**config.mk**
```make
export PLATFORM = ihp-sg13g2
export DESIGN_NAME = conv_block_scheduler
export DESIGN_NICKNAME = d
export VERILOG_FILES = /design/src/rtl/conv_block_scheduler.sv
export SDC_FILE = /design/constraint.sdc
export NUM_CORES = 1
export LEC_CHECK = 0
export BUFFER_PORTS_ARGS = -buffer_cell sg13g2_buf_2
export CAP_MARGIN = 20
export CORE_UTILIZATION = 51
export DETAILED_ROUTE_END_ITERATION = 6
export HOLD_SLACK_MARGIN = 0.08
export PLACE_DENSITY = 0.75
export REMOVE_ABC_BUFFERS = 1
export SETUP_SLACK_MARGIN = 0.02
export SYNTH_ARGS = -nofsm -noshare
export SYNTH_HDL_FRONTEND = slang
export SYNTH_SLANG_ARGS = --single-unit
```
**constraint.sdc**
```tcl
create_clock -name i_CLK -period 4.85 [get_ports i_CLK]
set_clock_uncertainty 0.15 [all_clocks]
set_input_delay 0 -clock i_CLK [delete_from_list [all_inputs] [get_ports i_CLK]]
set_output_delay 0 -clock i_CLK [all_outputs]
set_load 0.05 [all_outputs]
```
**src/rtl/conv_block_scheduler.sv**
```systemverilog
// -----------------------------------------------------------------------------
// conv_block_scheduler
//
// Top-level sequencer for the column-block address FSM of the 2D convolution
// core. Walks an image one column block at a time: reset/configure the FSM,
// load the block, process it, read it back, then advance to the next block.
// Host strobes (run/abort/data valid) are turned into the FSM's reset, load,
// start-of-process and valid inputs; status goes back to the host registers.
//
// Optional build macro: SCHED_WATCHDOG_EN
//   Adds a 16-bit per-phase watchdog. If LOAD/PROC/PWAIT/READ sits for
//   WDT_CYCLES cycles without an i_changeBlock or i_EoP rise, o_error is set
//   and the abort sequence is applied.
//
// Ports:
//   i_CLK          clock
//   i_reset        asynchronous active-low reset
//   i_run          host start level, rising edge starts an image
//   i_abort        synchronous abort, active-high
//   i_imgLength    image height, latched at start and forwarded to the FSM
//   i_imgWidth     image width, block count = width - 2
//   i_hostValid    host data strobe for load/readback words
//   i_changeBlock  FSM: block load/process/read finished
//   i_EoP          FSM: end of process
//   o_fsmReset     one-cycle synchronous reset pulse to the FSM
//   o_imgLength    latched image height
//   o_load         FSM load request
//   o_SoP          FSM start-of-process
//   o_valid        host strobe gated by o_hostReady (combinational)
//   o_hostReady    scheduler accepts host strobes
//   o_blockIdx     current block index
//   o_busy         scheduler not idle
//   o_done         one-cycle pulse at image end
//   o_error        sticky error flag
// -----------------------------------------------------------------------------
module conv_block_scheduler #(
    parameter int NB_IMAGE   = 10,
    parameter int WDT_CYCLES = 4096
) (
    input  logic                i_CLK,
    input  logic                i_reset,
    input  logic                i_run,
    input  logic                i_abort,
    input  logic [NB_IMAGE-1:0] i_imgLength,
    input  logic [NB_IMAGE-1:0] i_imgWidth,
    input  logic                i_hostValid,
    input  logic                i_changeBlock,
    input  logic                i_EoP,
    output logic                o_fsmReset,
    output logic [NB_IMAGE-1:0] o_imgLength,
    output logic                o_load,
    output logic                o_SoP,
    output logic                o_valid,
    output logic                o_hostReady,
    output logic [NB_IMAGE-1:0] o_blockIdx,
    output logic                o_busy,
    output logic                o_done,
    output logic                o_error
);

    typedef enum logic [3:0] {
        S_IDLE,
        S_CFG,
        S_LOAD,
        S_GAP,
        S_PROC,
        S_PWAIT,
        S_READ,
        S_NEXT,
        S_DONE
    } state_t;

    localparam logic [NB_IMAGE-1:0] MIN_SIZE = NB_IMAGE'(3);

    state_t state, next_state;

    logic run_q, cb_q;
    logic run_rise, cb_rise;
    logic sizes_ok;
    logic wdt_trip;
    logic abort_req;

    logic [NB_IMAGE-1:0] width_q;

    // Next values of the registered outputs and latched sizes.
    logic                fsm_reset_d, load_d, sop_d, ready_d, done_d, error_d;
    logic [NB_IMAGE-1:0] length_d, width_d, blk_idx_d;

    assign run_rise  = i_run & ~run_q;
    assign cb_rise   = i_changeBlock & ~cb_q;
    assign sizes_ok  = (i_imgLength >= MIN_SIZE) && (i_imgWidth >= MIN_SIZE);
    assign abort_req = i_abort | wdt_trip;

    assign o_valid = i_hostValid & o_hostReady;

`ifdef SCHED_WATCHDOG_EN
    localparam logic [15:0] WDT_LAST = 16'(WDT_CYCLES - 1);

    logic [15:0] wdt_cnt;
    logic        eop_q;
    logic        eop_rise;

    assign eop_rise = i_EoP & ~eop_q;

    function automatic logic watched(input state_t s);
        return (s == S_LOAD) || (s == S_PROC) || (s == S_PWAIT) || (s == S_READ);
    endfunction

    // Fires on the cycle whose increment would bring the count to WDT_CYCLES,
    // so the error and the return to IDLE land on that same edge.
    assign wdt_trip = watched(state) && !cb_rise && !eop_rise && (wdt_cnt == WDT_LAST);

    always_ff @(posedge i_CLK or negedge i_reset) begin
        if (!i_reset) begin
            wdt_cnt <= '0;
            eop_q   <= 1'b0;
        end else begin
            eop_q <= i_EoP;
            if (watched(next_state) && ((next_state != state) || cb_rise || eop_rise))
                wdt_cnt <= '0;
            else if (watched(state))
                wdt_cnt <= wdt_cnt + 16'd1;
        end
    end
`else
    logic [31:0] unused_wdt_cycles;

    assign wdt_trip          = 1'b0;
    assign unused_wdt_cycles = 32'(WDT_CYCLES);
`endif

    // NOTE: every variable assigned here gets a default first; a path that
    // leaves one unassigned would infer a latch.
    always_comb begin
        next_state  = state;
        fsm_reset_d = 1'b0;
        done_d      = 1'b0;
        load_d      = o_load;
        sop_d       = o_SoP;
        ready_d     = o_hostReady;
        error_d     = o_error;
        length_d    = o_imgLength;
        width_d     = width_q;
        blk_idx_d   = o_blockIdx;

        case (state)
            S_IDLE: begin
                // Abort in IDLE suppresses a coincident start.
                if (run_rise && !i_abort) begin
                    if (sizes_ok) begin
                        length_d    = i_imgLength;
                        width_d     = i_imgWidth;
                        error_d     = 1'b0;
                        blk_idx_d   = '0;
                        fsm_reset_d = 1'b1;
                        next_state  = S_CFG;
                    end else begin
                        error_d = 1'b1;
                    end
                end
            end
            S_CFG: begin
                load_d     = 1'b1;
                ready_d    = 1'b1;
                next_state = S_LOAD;
            end
            S_LOAD: begin
                if (cb_rise) begin
                    load_d     = 1'b0;
                    ready_d    = 1'b0;
                    next_state = S_GAP;
                end
            end
            S_GAP: begin
                // Let the FSM drop i_changeBlock before the next phase starts.
                if (!i_changeBlock) begin
                    sop_d      = 1'b1;
                    next_state = S_PROC;
                end
            end
            S_PROC: begin
                if (cb_rise) next_state = S_PWAIT;
            end
            S_PWAIT: begin
                if (i_EoP) begin
                    sop_d      = 1'b0;
                    ready_d    = 1'b1;
                    next_state = S_READ;
                end
            end
            S_READ: begin
                if (cb_rise) begin
                    ready_d    = 1'b0;
                    next_state = S_NEXT;
                end
            end
            S_NEXT: begin
                if (o_blockIdx == width_q - MIN_SIZE) begin
                    done_d     = 1'b1;
                    next_state = S_DONE;
                end else begin
                    blk_idx_d   = o_blockIdx + NB_IMAGE'(1);
                    fsm_reset_d = 1'b1;
                    next_state  = S_CFG;
                end
            end
            S_DONE: begin
                next_state = S_IDLE;
            end
            default: begin
                next_state = S_IDLE;
            end
        endcase

        // Abort (host or watchdog) overrides whatever the phase logic decided.
        if (abort_req && (state != S_IDLE)) begin
            load_d      = 1'b0;
            sop_d       = 1'b0;
            ready_d     = 1'b0;
            done_d      = 1'b0;
            fsm_reset_d = 1'b1;
            blk_idx_d   = o_blockIdx;
            next_state  = S_IDLE;
        end
        if (wdt_trip) error_d = 1'b1;
    end

    // NOTE: sequential state uses non-blocking assignments so every register
    // samples the pre-edge values regardless of statement order.
    always_ff @(posedge i_CLK or negedge i_reset) begin
        if (!i_reset) state <= S_IDLE;
        else          state <= next_state;
    end

    always_ff @(posedge i_CLK or negedge i_reset) begin
        if (!i_reset) begin
            run_q       <= 1'b0;
            cb_q        <= 1'b0;
            width_q     <= '0;
            o_fsmReset  <= 1'b0;
            o_imgLength <= '0;
            o_load      <= 1'b0;
            o_SoP       <= 1'b0;
            o_hostReady <= 1'b0;
            o_blockIdx  <= '0;
            o_busy      <= 1'b0;
            o_done      <= 1'b0;
            o_error     <= 1'b0;
        end else begin
            run_q       <= i_run;
            cb_q        <= i_changeBlock;
            width_q     <= width_d;
            o_fsmReset  <= fsm_reset_d;
            o_imgLength <= length_d;
            o_load      <= load_d;
            o_SoP       <= sop_d;
            o_hostReady <= ready_d;
            o_blockIdx  <= blk_idx_d;
            // Registered from next_state so it lines up with the state register.
            o_busy      <= (next_state != S_IDLE);
            o_done      <= done_d;
            o_error     <= error_d;
        end
    end

endmodule

```
### After elaboration in Yosys (flattened, before gate mapping)

Index checks and enable logic that the tools add are counted.

| cells by class | value |
|---|---|
| add/subtract/negate cells | 2 |
| magnitude comparators | 2 |
| eq/ne operators | 15 |
| muxes and demuxes | 33 |
| bitwise operators | 6 |
| reductions and logical operators | 18 |

Operators with widths:

| kind | number |
|---|---|
| $mux 4 | 9 |
| $pmux 4 s8 | 1 |
| $mux 10 | 3 |
| $ge 10x2->1 const B | 2 |
| $pmux 10 s2 | 1 |
| $eq 4x3->1 const B | 4 |
| $mux 1 | 15 |
| $reduce_bool 4->1 | 3 |
| $add 10x1->10 const B | 1 |
| $eq 10x10->1 | 1 |
| $sub 10x2->10 const B | 1 |
| $ne 3x3->1 const B | 3 |
| $reduce_and 3->1 | 3 |
| $eq 4x2->1 const B | 2 |
| $ne 2x2->1 const B | 3 |
| $pmux 1 s2 | 3 |
| $reduce_bool 3->1 | 2 |
| $reduce_and 5->1 | 1 |
| $eq 4x1->1 const B | 1 |
| $logic_not 4->1 | 1 |
| $reduce_and 2->1 | 2 |
| $and 1x1->1 | 3 |
| $logic_and 1x1->1 | 3 |
| $ne 3x1->1 const B | 1 |
| 5 further kinds | 7 |

| storage, ports and cells | value |
|---|---|
| flip-flop bits (word level) | 43 |
| input bits | 27 |
| output and inout bits | 28 |
| logic and storage cells | 89 |

### Depth between registers and ports, before layout

Gate-level depths: netlist of run 1.

| logic depth | value |
|---|---|
| depth in word-level cells | 7 |
| mapped depth | 8 |
| mapped depth without buffers | 7 |

### Worst setup path after synthesis of run 1

Ideal clock, no wire load.

| path | value |
|---|---|
| path kind | register to register |
| start point | register o_blockIdx[3] |
| end point | register o_fsmReset |
| library setup time | 126 ps |
| arrival | 1372 ps |
| data required time | 4574 ps |
| slack | 3202 ps |
| cell stages (with the launch flop) | 9 |
| path buffers | 1 |
| clock period less this slack | 1648 ps |
| cell sequence | dfrbpq_1 > xor2_1 > mux2_1 > nor2_1 > o21ai_1 > nor4_2 > buf_8 > nand2b_2 > nand3_1 |

| on the way | value |
|---|---|
| word-level cells in the longest chain between the ends | 4 |

RTL lines:

| item | line | RTL |
|---|---|---|
| start, declared | 55 | `output logic [NB_IMAGE-1:0] o_blockIdx,` |
| start signal, assigned | 258 | `o_blockIdx <= blk_idx_d;` |
| $eq 10x10->1 | 198 | `if (o_blockIdx == width_q - MIN_SIZE) begin` |
| $mux 1 | 198 |  |
| $pmux 1 s2 | 146 | `case (state)` |
| $mux 1 | 216 | `if (abort_req && (state != S_IDLE)) begin` |
| net fsm_reset_d | 86 | `logic fsm_reset_d, load_d, sop_d, ready_d, done_d, error_d;` |
| end signal, assigned | 253 | `o_fsmReset <= fsm_reset_d;` |
| end, declared | 49 | `output logic o_fsmReset,` |

The timed path passes the listed nets, and every way through them passes these cells.
A chain may end at the register's enable or synchronous reset.

### Worst setup path in the final report of run 1

| path | value |
|---|---|
| start point | input port i_imgWidth[7] |
| end point | register o_imgLength[0] |

| on the way | value |
|---|---|
| word-level cells in the longest chain between the ends | 3 |

RTL lines:

| item | line | RTL |
|---|---|---|
| start, declared | 45 | `input logic [NB_IMAGE-1:0] i_imgWidth,` |
| $ge 10x2->1 | 91 | `assign sizes_ok = (i_imgLength >= MIN_SIZE) && (i_imgWidth >= MIN_SIZE);` |
| $logic_and 1x1->1 | 91 |  |
| $reduce_and 3->1 (no line) | - |  |
| end signal, assigned | 254 | `o_imgLength <= length_d;` |
| end, declared | 50 | `output logic [NB_IMAGE-1:0] o_imgLength,` |

No other way between the ends.

==> metrics.cfg, run 1 <==
[status]
status = finished clean

[placement]
gp_congestion = 0.509
io_buffers = 54
dp_hpwl_um = 6110

[cts]
cts_tree = built
clk_latency_ps = 230
clock-root-buffer = buf_4
cts_made_buffers = 9
cts_htree_levels = 3
post_cts_resize_count = 0
cts_sinks = 42
post_cts.repair.setup_buffers = 0
cts_hold_buf = 26
ctsLongestPathBuffers = 2
clk_pin_slew_worst_paths_ps = 40

[floorplanning]
die_height_um = 126
taps = 0
core_mm2 = 0.00789
rows = 23
die_width_um = 126
die-area_mm2 = 0.0159
ioPinCount = 55
initial_core_util = 0.536

[layout]
area_growth_pct = 25.5
drive_gt1_frac = 0.223
fin_nets = 360
antenna_cells = 0
fillers = 374

[routing]
wl_metal2_um = 4540
wirelength_um = 8260
post_drt_wl_per_cell_um = 24.5
drt_pass1_iterations = 4
drtAntennaViolNets = 0
drc = 0
wl_metal3_um = 3560
route.metal4.wl_um = 155
top_layer_used = Metal4
via_per_inst = 5.98
dr_total_vias = 2014
drtIter0Drc = 112

[synth]
synth_xor_area_frac = 0.0240
synth_top_cell_by_area = dfrbpq_1
synthTopCellsByArea = dfrbpq_1 49%, mux2_1 13%, o21ai_1 3.2%
yosys.area.top_type_share = 0.487
avgSynthCellArea_um2 = 18.1
yosys_warnings = 1
synth_comb_area_leader = simple AND/OR/NAND/NOR gates
synthMuxAreaShare = 0.133
ys_types = 34
netlist_area_mm2 = 0.00423
ys_seq_area_frac = 0.487
synth-compound-area-share = 0.0613
synth-simple-area-share = 0.246
ys_ff_latch = 42
synthCells = 234

[timing]
maxSlewHeadroom = 0.865
fin_crit_ps = 1980
drv_slew = 0
tns_ps = 0
hold_viol = 0
holdWs_ps = 98.3
fmax_mhz = 505
rsz0062_at_grt = no
final-setup-viol-count = 0
drv_fanout = 0
worst_pin_slew_ps = 338
post-route-period-util = 0.409

[pwr]
power_w = 0.00122
max-vdd-ir-drop_mv = 2.51
powerDensity_mw_per_mm2 = 230
power.leakage_nw = 199

[global_route]
grt_max_degree = 9
grt_pass1_vias = 2092
grt_usage = 0.0765
antenna_found_initial = 0
grt_pass1_wl_um = 13400
grt_overflow = 0

[setup_path]
path_max_fanout = 7
critPathCaptureType = flip-flop
start_kind = input port
cp.required_ps = 4810
worstPathArrival_ps = 1940
worst-setup-path-type = in -> reg

[min_path]
hold_class = in -> out

[flow_run]
cap_violations = 0

-- cells in the final DEF (no fill, tap or decap), types with 7 or more instances in the layout --
| cell type | netlist | routed |
|---|---|---|
| nand2b_1 | 7 | 7 |
| buf_4 | 3 | 9 |
| inv_1 | 15 | 21 |
| nor2_1 | 11 | 11 |
| dlygate4sd3_1 | 0 | 26 |
| nand3_1 | 11 | 11 |
| dfrbpq_1 | 42 | 42 |
| nand2_1 | 13 | 13 |
| nor4_1 | 9 | 9 |
| buf_1 | 2 | 17 |
| and2_1 | 13 | 13 |
| nor3_1 | 11 | 11 |
| o21ai_1 | 15 | 15 |
| buf_2 | 2 | 54 |
| mux2_1 | 30 | 30 |
-- path summary, 6_finish.rpt --
path	from	to	slack, ps	cells after the start
min in group asynchronous	i_reset	o_fsmReset$_DFF_PN0_	200	2
min	i_hostValid	o_valid	100	3
max	i_imgWidth[7]	o_imgLength[0]$_DFFE_PN0P_	2870	10
min reg2reg	o_load$_DFFE_PN0P_	o_load$_DFFE_PN0P_	170	2
max reg2reg	state[2]$_DFF_PN0_	o_imgLength[0]$_DFFE_PN0P_	2890	8
max in group asynchronous	i_reset	o_imgLength[8]$_DFFE_PN0P_	3640	5
-- logic make-up (layout without fill, tap and decap cells) --
logic type	after synthesis	count (layout)
and+or+nand+nor	103	103
muxes	31	31
DFF	42	42
xor gates and xnor gates	7	7
buffers and inverters	24	127
AOI/OAI and AO/OA	27	27
-- cells in the mapped netlist, drive strengths merged --
cell / count
xor2: 3
a21oi: 6
and3: 3
nand2: 13
and2: 13
nand2b: 8
nand4: 1
or2: 2
and4: 1
or4: 3
nor4: 13
nor2b: 6
xnor2: 4
nor2: 11
or3: 2
nand3: 11
a22oi: 4
buf: 9
a21o: 2
inv: 15
o21ai: 15
dfrbpq: 42
nand3b: 2
nor3: 14
mux2: 31
-- through the flow --
| step | instance area, um^2 | utilization | setup WS, ps | cells |
|---|---|---|---|---|
| final | 5310 | 0.673 | 2870 | 337 |
| after CTS | 5310 | 0.673 | 2890 | 337 |
| after detailed placement | 4720 | 0.598 | 2890 | 296 |
| after global placement | 4720 | 0.598 | 3010 | 296 |
| after global routing | 5310 | 0.673 | 2700 | 337 |
| after floorplan | 4110 | - | 2550 | 225 |
-- critical path: stages --
cell,delay (ps)
dlygate4sd3_1,380
buf_2,90
nor4_1,230
nand3_1,160
nand3_1,130
buf_1,170
buf_1,200
buf_1,210
buf_1,180
mux2_1,190
-- layout make-up --
cell class / instances / area [um^2] / share of cell area
sequential: 42 / 2060 / 0.388
multi-input combinational: 168 / 1970 / 0.371
timing repair buffer: 97 / 1040 / 0.196
clock buffer: 9 / 131 / 0.0246
inverter: 15 / 81.6 / 0.0154
clock inverter: 6 / 32.7 / 0.00615
-- state kept, by name, indices dropped and copies added (netlist names) --
register,flops
cb_q,1
o_error,1
o_SoP,1
o_hostReady,1
width_q,10
o_load,1
o_imgLength,10
o_busy,1
state,4
run_q,1
o_fsmReset,1
o_blockIdx,10
-- where the power goes --
part           switching [W]  total (W)  internal, W
Clock              0.0000768   0.000149    0.0000718
Combinational       0.000225   0.000392     0.000167
Sequential         0.0000601   0.000678     0.000618
-- metal layers --
metal   vias up  global-route usage
Metal4        0             0.00239
Metal3       28               0.114
Metal5        -                   0
Metal1     1059                   -
Metal2      927               0.200
Power figures use the tool's default switching activity.
==> run 2: changes to the inputs <==
--- a/config.mk
+++ b/config.mk
@@ -5,12 +5,13 @@
 export SDC_FILE = /design/constraint.sdc
 export NUM_CORES = 1
 export LEC_CHECK = 0
+export ABC_AREA = 1
 export BUFFER_PORTS_ARGS = -buffer_cell sg13g2_buf_2
 export CAP_MARGIN = 20
 export CORE_UTILIZATION = 51
 export DETAILED_ROUTE_END_ITERATION = 6
 export HOLD_SLACK_MARGIN = 0.08
-export PLACE_DENSITY = 0.75
+export PLACE_DENSITY = 0.76
 export REMOVE_ABC_BUFFERS = 1
 export SETUP_SLACK_MARGIN = 0.02
 export SYNTH_ARGS = -nofsm -noshare
==> constraint.sdc (replaced) <==
create_clock -name i_CLK -period 2 [get_ports i_CLK]
set_clock_uncertainty 0.15 [all_clocks]
set_input_delay 0 -clock i_CLK [delete_from_list [all_inputs] [get_ports i_CLK]]
set_output_delay 0 -clock i_CLK [all_outputs]
set_load 0.05 [all_outputs]
==> run 2 against run 1 <==
Effect of this change:
- final cell count rose by 16%
- flip-flop and latch count did not move
- non-clock buffer count did not move
- via count rose by 6.4%
- utilization rose by 0.73 points
- design area fell by 0.51%
- first-iteration DRC count fell by 36%
- worst hold slack got worse by 7.5 ps
- largest power group unchanged
- global-route usage barely moved
- clock power rose by 150%
- critical endpoint is now o_blockIdx[5]$_DFFE_PN0P_
- routed wire length fell by 0.28%
- largest cell class unchanged
- area after synthesis fell by 2.7%
==> metrics.cfg, run 2 <==
[pwr]
power.leakage_nw = 189  ; -5.0%
power_w = 0.00294  ; +140%
p_comb_frac = 0.326  ; +0.004
p_seq_frac = 0.548  ; -0.008
switchingPower_w = 0.000893  ; +150%
clkPwrFrac = 0.126  ; +0.004
powerDensity_mw_per_mm2 = 557  ; +140%
swShare = 0.303  ; +0.00642
max-vdd-ir-drop_mv = 6.90  ; +180%
p_int_w = 0.00205  ; +140%

[setup_path]
crit_family = simple AND/OR/NAND/NOR gates
slowest_stage = dfrbpq_1
start_kind = flip-flop
cp.required_ps = 1960  ; -2850 ps
cp_num_buf_inv = 1  ; -5
critPathCaptureType = flip-flop
worst-setup-path-type = reg -> reg
path_cells = nand2_2, nand3_1, nor2_2, nand2_2, nor2_2, nand2_2, nand3_1, nand2_1, nor2_1, nand3_1, nand2_2, buf_1, nand2_1, nand2_1
worstPathArrival_ps = 1700  ; -240 ps
r2r_slack_ps = 260  ; -2630 ps
slowest_delay_ps = 230  ; -150 ps
path_max_fanout = 7  ; unchanged
cpMostUsedCell = nand2_2

[placement]
post-place-cells = 347  ; +17%
dp_hpwl_um = 6280  ; +2.8%
gp_congestion = 0.532  ; +4.6%
io_buffers = 54  ; unchanged
dpl_cell_area_mm2 = 0.00467  ; -1.1%

[cts]
cts_made_buffers = 9  ; unchanged
cts_sinks = 42  ; unchanged
clock-root-buffer = buf_4
post_cts_resize_count = 0  ; unchanged
clk_pin_slew_worst_paths_ps = 40  ; about the same
cts_htree_levels = 3  ; unchanged
ctsLongestPathBuffers = 2  ; unchanged
clk_latency_ps = 230  ; about the same
cts_tree = built

[synth]
synth-compound-area-share = 0.0445  ; -0.0168
yosys-top-cells-count = 69 x nand2_1, 42 x dfrbpq_1, 36 x nor2_1
synthCells = 283  ; +21%
synthFlopType = dfrbpq_1
synth_comb_area_leader = simple AND/OR/NAND/NOR gates
yosys_warnings = 1  ; unchanged
synth_top_cell_by_area = dfrbpq_1
ys_ff_latch = 42  ; unchanged
netlist_area_mm2 = 0.00412  ; -2.7%
yosys.area.top_type_share = 0.500  ; +0.0133
avgSynthCellArea_um2 = 14.5  ; -20%
synthMuxAreaShare = 0.0573  ; -0.0761
ys_types = 24  ; -29%
synthTopCellsByArea = dfrbpq_1 50%, nand2_1 12%, nor2_1 6.3%
synth-simple-area-share = 0.329  ; +0.0830
synth_most_common_cell = nand2_1
ys_seq_area_frac = 0.500  ; +0.0133
synth_xor_area_frac = 0.0141  ; -0.00992

[global_route]
grt_usage = 0.0768  ; +0.000282
grt_overflow = 0  ; unchanged
antenna_found_initial = 0  ; unchanged
grt_max_degree = 9  ; unchanged
grt_pass1_wl_um = 13300  ; -0.11%
grt_pass1_vias = 2195  ; +4.9%

[timing]
final-setup-viol-count = 0  ; unchanged
worst_pin_slew_ps = 265  ; -73.3 ps
maxSlewHeadroom = 0.894  ; +0.0292
hold_viol = 0  ; unchanged
fin_crit_ps = 1740
drv_slew = 0  ; unchanged
post-route-period-util = 0.869
rsz0062_at_grt = no
fmax_mhz = 576
drv_fanout = 0  ; unchanged

[floorplanning]
ioPinCount = 55  ; unchanged
die-area_mm2 = 0.0156  ; -1.9%
die_height_um = 125  ; -0.97%
initial_core_util = 0.530  ; -0.00584
taps = 0  ; unchanged
core_mm2 = 0.00776  ; -1.6%
rows = 23  ; unchanged
die_width_um = 125  ; -0.97%

[status]
status = finished clean

[layout]
final_common_cell = nand2_1
stdcell_area_mm2 = 0.00528  ; -0.51%
multi_input_area_mm2 = 0.00183  ; -6.8%
reg_top3 = o_blockIdx: 10 flops, o_imgLength: 10 flops, width_q: 10 flops
final_cells = 390  ; +16%
regArea_mm2 = 0.00206  ; unchanged
layout_common_cells = 69 x nand2_1, 54 x buf_2, 42 x dfrbpq_1
antenna_cells = 0  ; unchanged
fin_nets = 413  ; +15%
drive_gt1_frac = 0.190  ; -0.0328
area_growth_pct = 28.3
fillers = 380  ; +1.6%

[routing]
wl_metal2_um = 4590  ; +1.1%
drc = 0  ; unchanged
drt_pass1_iterations = 4  ; unchanged
via_per_inst = 5.49  ; -8.1%
wirelength_um = 8240  ; -0.28%
dr_total_vias = 2142  ; +6.4%
drtIter0Drc = 72  ; -36%
wl_metal3_um = 3350  ; -5.9%
post_drt_wl_per_cell_um = 21.1  ; -14%
route.metal4.wl_um = 293  ; +89%
drtAntennaViolNets = 0  ; unchanged

[min_path]
hold_class = in -> out

[flow_run]
cap_violations = 0  ; unchanged

run 2: cell families after synthesis:
| group | Yosys count |
|---|---|
| XOR/XNOR | 4 |
| AND/OR/NAND/NOR | 167 |
| multiplexers | 13 |
| buffers and inverters | 37 |
| flip-flops | 42 |
| AO/OA/AOI/OAI | 20 |
run 2: worst paths after layout:
kind / start / end / cells past startpoint
setup / recovery: width_q[0]$_DFFE_PN0P_ / o_blockIdx[5]$_DFFE_PN0P_ / 14
hold reg to reg: o_load$_DFFE_PN0P_ / o_load$_DFFE_PN0P_ / 2
max in group asynchronous: i_reset / width_q[4]$_DFFE_PN0P_ / 4
min in group asynchronous: i_reset / o_imgLength[7]$_DFFE_PN0P_ / 2
setup reg to reg: width_q[0]$_DFFE_PN0P_ / o_blockIdx[5]$_DFFE_PN0P_ / 14
hold / removal: i_hostValid / o_valid / 4
run 2: routing by layer:
layer / GRT usage / vias up / part of all wire
Metal5: 0 / - / 0
Metal4: 0.00215 / 0 / 0.036
Metal3: 0.111 / 55 / 0.41
Metal2: 0.208 / 929 / 0.56
Metal1: - / 1158 / -
run 2: per-stage QoR:
step                hold slack (ps)   util  TNS (ps)  setup WS, ps
floorplan                      -118      -     -2480          -248
global placement              -53.2  0.601         0           274
detailed placement            -52.4  0.601         0           233
CTS                            82.8  0.679         0           198
global route                   90.5  0.680         0          86.5
finish                         90.8  0.680         0           263
run 2: area by class of cell:
class	instances	area share
flip-flops and latches	42	0.390
multi-input cells	204	0.347
repair buffers	97	0.198
inverters	32	0.0340
clock buffers	9	0.0247
clock inverters	6	0.00619
run 2: power by group through the flow:
stage	sequential [W]	clock [W]	combinational [W]
floorplan	0.00186	0	0.000422
global placement	0.00163	0	0.000897
detailed placement	0.00163	0	0.000913
CTS	0.00162	0.000376	0.000962
global route	0.00164	0.000410	0.00104
finish	0.00161	0.000371	0.000958
run 2: worst reg2reg max path: stages (launching register included):
cell	delay, ps
dfrbpq_1	230
nand2_2	60
nand3_1	160
nor2_2	110
nand2_2	90
nor2_2	80
nand2_2	70
nand3_1	50
nand2_1	60
nor2_1	100
nand3_1	150
nand2_2	80
buf_1	150
nand2_1	70
nand2_1	40
run 2: timing repair:
action                     in CTS  in global routing
setup buffers                   0                  1
hold buffers                   27                  0
setup endpoints to repair       0                  1
hold endpoints to repair       45                  0
==> run 3: changes to the inputs <==
--- a/config.mk
+++ b/config.mk
@@ -8,6 +8,7 @@
 export ABC_AREA = 1
 export BUFFER_PORTS_ARGS = -buffer_cell sg13g2_buf_2
 export CAP_MARGIN = 20
+export CORE_MARGIN = 30
 export CORE_UTILIZATION = 51
 export DETAILED_ROUTE_END_ITERATION = 6
 export HOLD_SLACK_MARGIN = 0.08
==> constraint.sdc (replaced) <==
create_clock -name i_CLK -period 2.1 [get_ports i_CLK]
set_clock_uncertainty 0.15 [all_clocks]
set_input_delay 0 -clock i_CLK [delete_from_list [all_inputs] [get_ports i_CLK]]
set_output_delay 0 -clock i_CLK [all_outputs]
set_load 0.05 [all_outputs]
==> run 3 against run 2 <==
Effect of this change:
- via count up 0.19%
- critical path depth is the same
- sequential power decreased by 4%
- flip-flop and latch count unchanged
- setup slack gained 51 ps
- non-clock buffer count fell by 1
- die area up 44%
==> metrics.cfg, run 3 (synthesis results as in run 2) <==
[floorplanning]
die_width_um = 150  ; +20%
rows = 23  ; unchanged
ioPinCount = 55  ; unchanged
core_mm2 = 0.00776  ; unchanged
taps = 0  ; unchanged
initial_core_util = 0.530  ; unchanged
die-area_mm2 = 0.0225  ; +44%
die_height_um = 150  ; +20%

[setup_path]
slowest_stage = dfrbpq_1
path_max_fanout = 7  ; unchanged
slowest_delay_ps = 220  ; about the same
start_kind = flip-flop
path_cells = nand2_2, nand3_1, nor2_2, nand2_2, nor2_2, nand3_1, nand2_1, nor2b_1, nor2_2, nand3_1, nand2_2, buf_1, nand2_1, nand2_1
worstSetupPathDepth = 14  ; unchanged
cp.required_ps = 2050  ; +90 ps
r2r_cells = 14  ; unchanged
crit_family = simple AND/OR/NAND/NOR gates
worstPathArrival_ps = 1740  ; +40 ps
critPathCaptureType = flip-flop
worst-setup-path-type = reg -> reg
cp_num_buf_inv = 1  ; unchanged

[status]
status = finished clean

[routing]
via_per_inst = 5.52  ; +0.44%
drc = 0  ; unchanged
post_drt_wl_per_cell_um = 22.9  ; +8.4%
wirelength_um = 8900  ; +8.1%
dr_total_vias = 2146  ; +0.19%
drtAntennaViolNets = 0  ; unchanged
drt_pass1_iterations = 4  ; unchanged
drtIter0Drc = 119  ; +65%

[pwr]
max-vdd-ir-drop_mv = 7.21  ; +4.5%
power.leakage_nw = 191  ; +1.2%
powerDensity_mw_per_mm2 = 533  ; -4.3%

[cts]
post_cts_resize_count = 0  ; unchanged
cts_sinks = 42  ; unchanged
clk_pin_slew_worst_paths_ps = 40  ; about the same
cts_tree = built
clock-root-buffer = buf_4
ctsLongestPathBuffers = 2  ; unchanged
cts_htree_levels = 3  ; unchanged
cts_made_buffers = 9  ; unchanged
cts_hold_buf = 27  ; unchanged
post_cts.repair.setup_buffers = 0  ; unchanged
clk_latency_ps = 220  ; about the same

[timing]
worst_pin_slew_ps = 337  ; +72.2 ps
drv_fanout = 0  ; unchanged
holdWs_ps = 93.0  ; +2.20 ps
post-route-period-util = 0.850  ; -0.0182
final-setup-viol-count = 0  ; unchanged
worst_slack_ps = 314  ; +51.3 ps
fmax_mhz = 560  ; -2.7%
drv_slew = 0  ; unchanged
hold_viol = 0  ; unchanged
fin_crit_ps = 1790  ; +48.7 ps
rsz0062_at_grt = no
maxSlewHeadroom = 0.866  ; -0.0288

[layout]
regArea_mm2 = 0.00206  ; unchanged
layout_common_cells = 69 x nand2_1, 54 x buf_2, 42 x dfrbpq_1
fin_nets = 412  ; -0.24%
antenna_cells = 0  ; unchanged
final_common_cell = nand2_1
multi_input_area_mm2 = 0.00183  ; unchanged
drive_gt1_frac = 0.190  ; +0.000488
utilization = 0.679  ; -0.000935
reg_top3 = o_blockIdx: 10 flops, o_imgLength: 10 flops, width_q: 10 flops
fillers = 375  ; -1.3%
area_growth_pct = 28.1

[global_route]
antenna_found_initial = 0  ; unchanged
grt_usage = 0.0557  ; -0.0211
grt_max_degree = 9  ; unchanged
grt_overflow = 0  ; unchanged
grt_pass1_wl_um = 13800  ; +3.5%
grt_pass1_vias = 2187  ; -0.36%

[min_path]
hold_path_depth = 4  ; unchanged
hold_class = in -> out

[placement]
preCtsSetupSlack_ps = 338  ; +105 ps
dp_hpwl_um = 6770  ; +7.7%
gp_congestion = 0.519  ; -2.6%
io_buffers = 54  ; unchanged

[flow_run]
cap_violations = 0  ; unchanged

## run 3: where the power goes
group | switching (W) | internal [W]
sequential | 0.000100 | 0.00144
combinational | 0.000573 | 0.000350
clock | 0.000186 | 0.000166
## run 3: routing by layer
layer	vias up	GRT usage	routed length [um]	share of wire
Metal2	948	0.145	5000	0.56
Metal1	1155	-	-	-
Metal3	43	0.0850	3610	0.41
Metal4	0	0	287	0.032
Metal5	-	0	0	0
## run 3: worst register-to-register path, stage by stage (launching register included)
cell	delay, ps
dfrbpq_1	220
nand2_2	60
nand3_1	150
nor2_2	110
nand2_2	90
nor2_2	80
nand3_1	100
nand2_1	50
nor2b_1	40
nor2_2	60
nand3_1	160
nand2_2	90
buf_1	170
nand2_1	80
nand2_1	40
## run 3: path summary, 6_finish.rpt
path                                              end                   start  slack, ps
max                         o_blockIdx[3]$_DFFE_PN0P_  width_q[1]$_DFFE_PN0P_        310
min                                           o_valid             i_hostValid         90
max reg2reg                 o_blockIdx[3]$_DFFE_PN0P_  width_q[1]$_DFFE_PN0P_        310
min reg2reg                         o_SoP$_DFFE_PN0P_       o_SoP$_DFFE_PN0P_        160
max in group asynchronous   o_blockIdx[7]$_DFFE_PN0P_                 i_reset       1000
min in group asynchronous  o_imgLength[3]$_DFFE_PN0P_                 i_reset        200
## run 3: stage by stage
step / TNS, ps / std cells / total power, W / cell area [um^2]
after floorplan: -1480 / 278 / 0.00217 / 4070
after global placement: 0 / 347 / 0.00241 / 4670
after detailed placement: 0 / 347 / 0.00243 / 4670
after CTS: 0 / 389 / 0.00282 / 5270
after global routing: 0 / 389 / 0.00294 / 5270
final: 0 / 389 / 0.00281 / 5270
## run 3: layout make-up
class,count,area share
inverter,32,0.0341
timing repair buffer,96,0.197
clock inverter,6,0.00619
sequential,42,0.390
clock buffer,9,0.0248
multi-input combinational,204,0.348
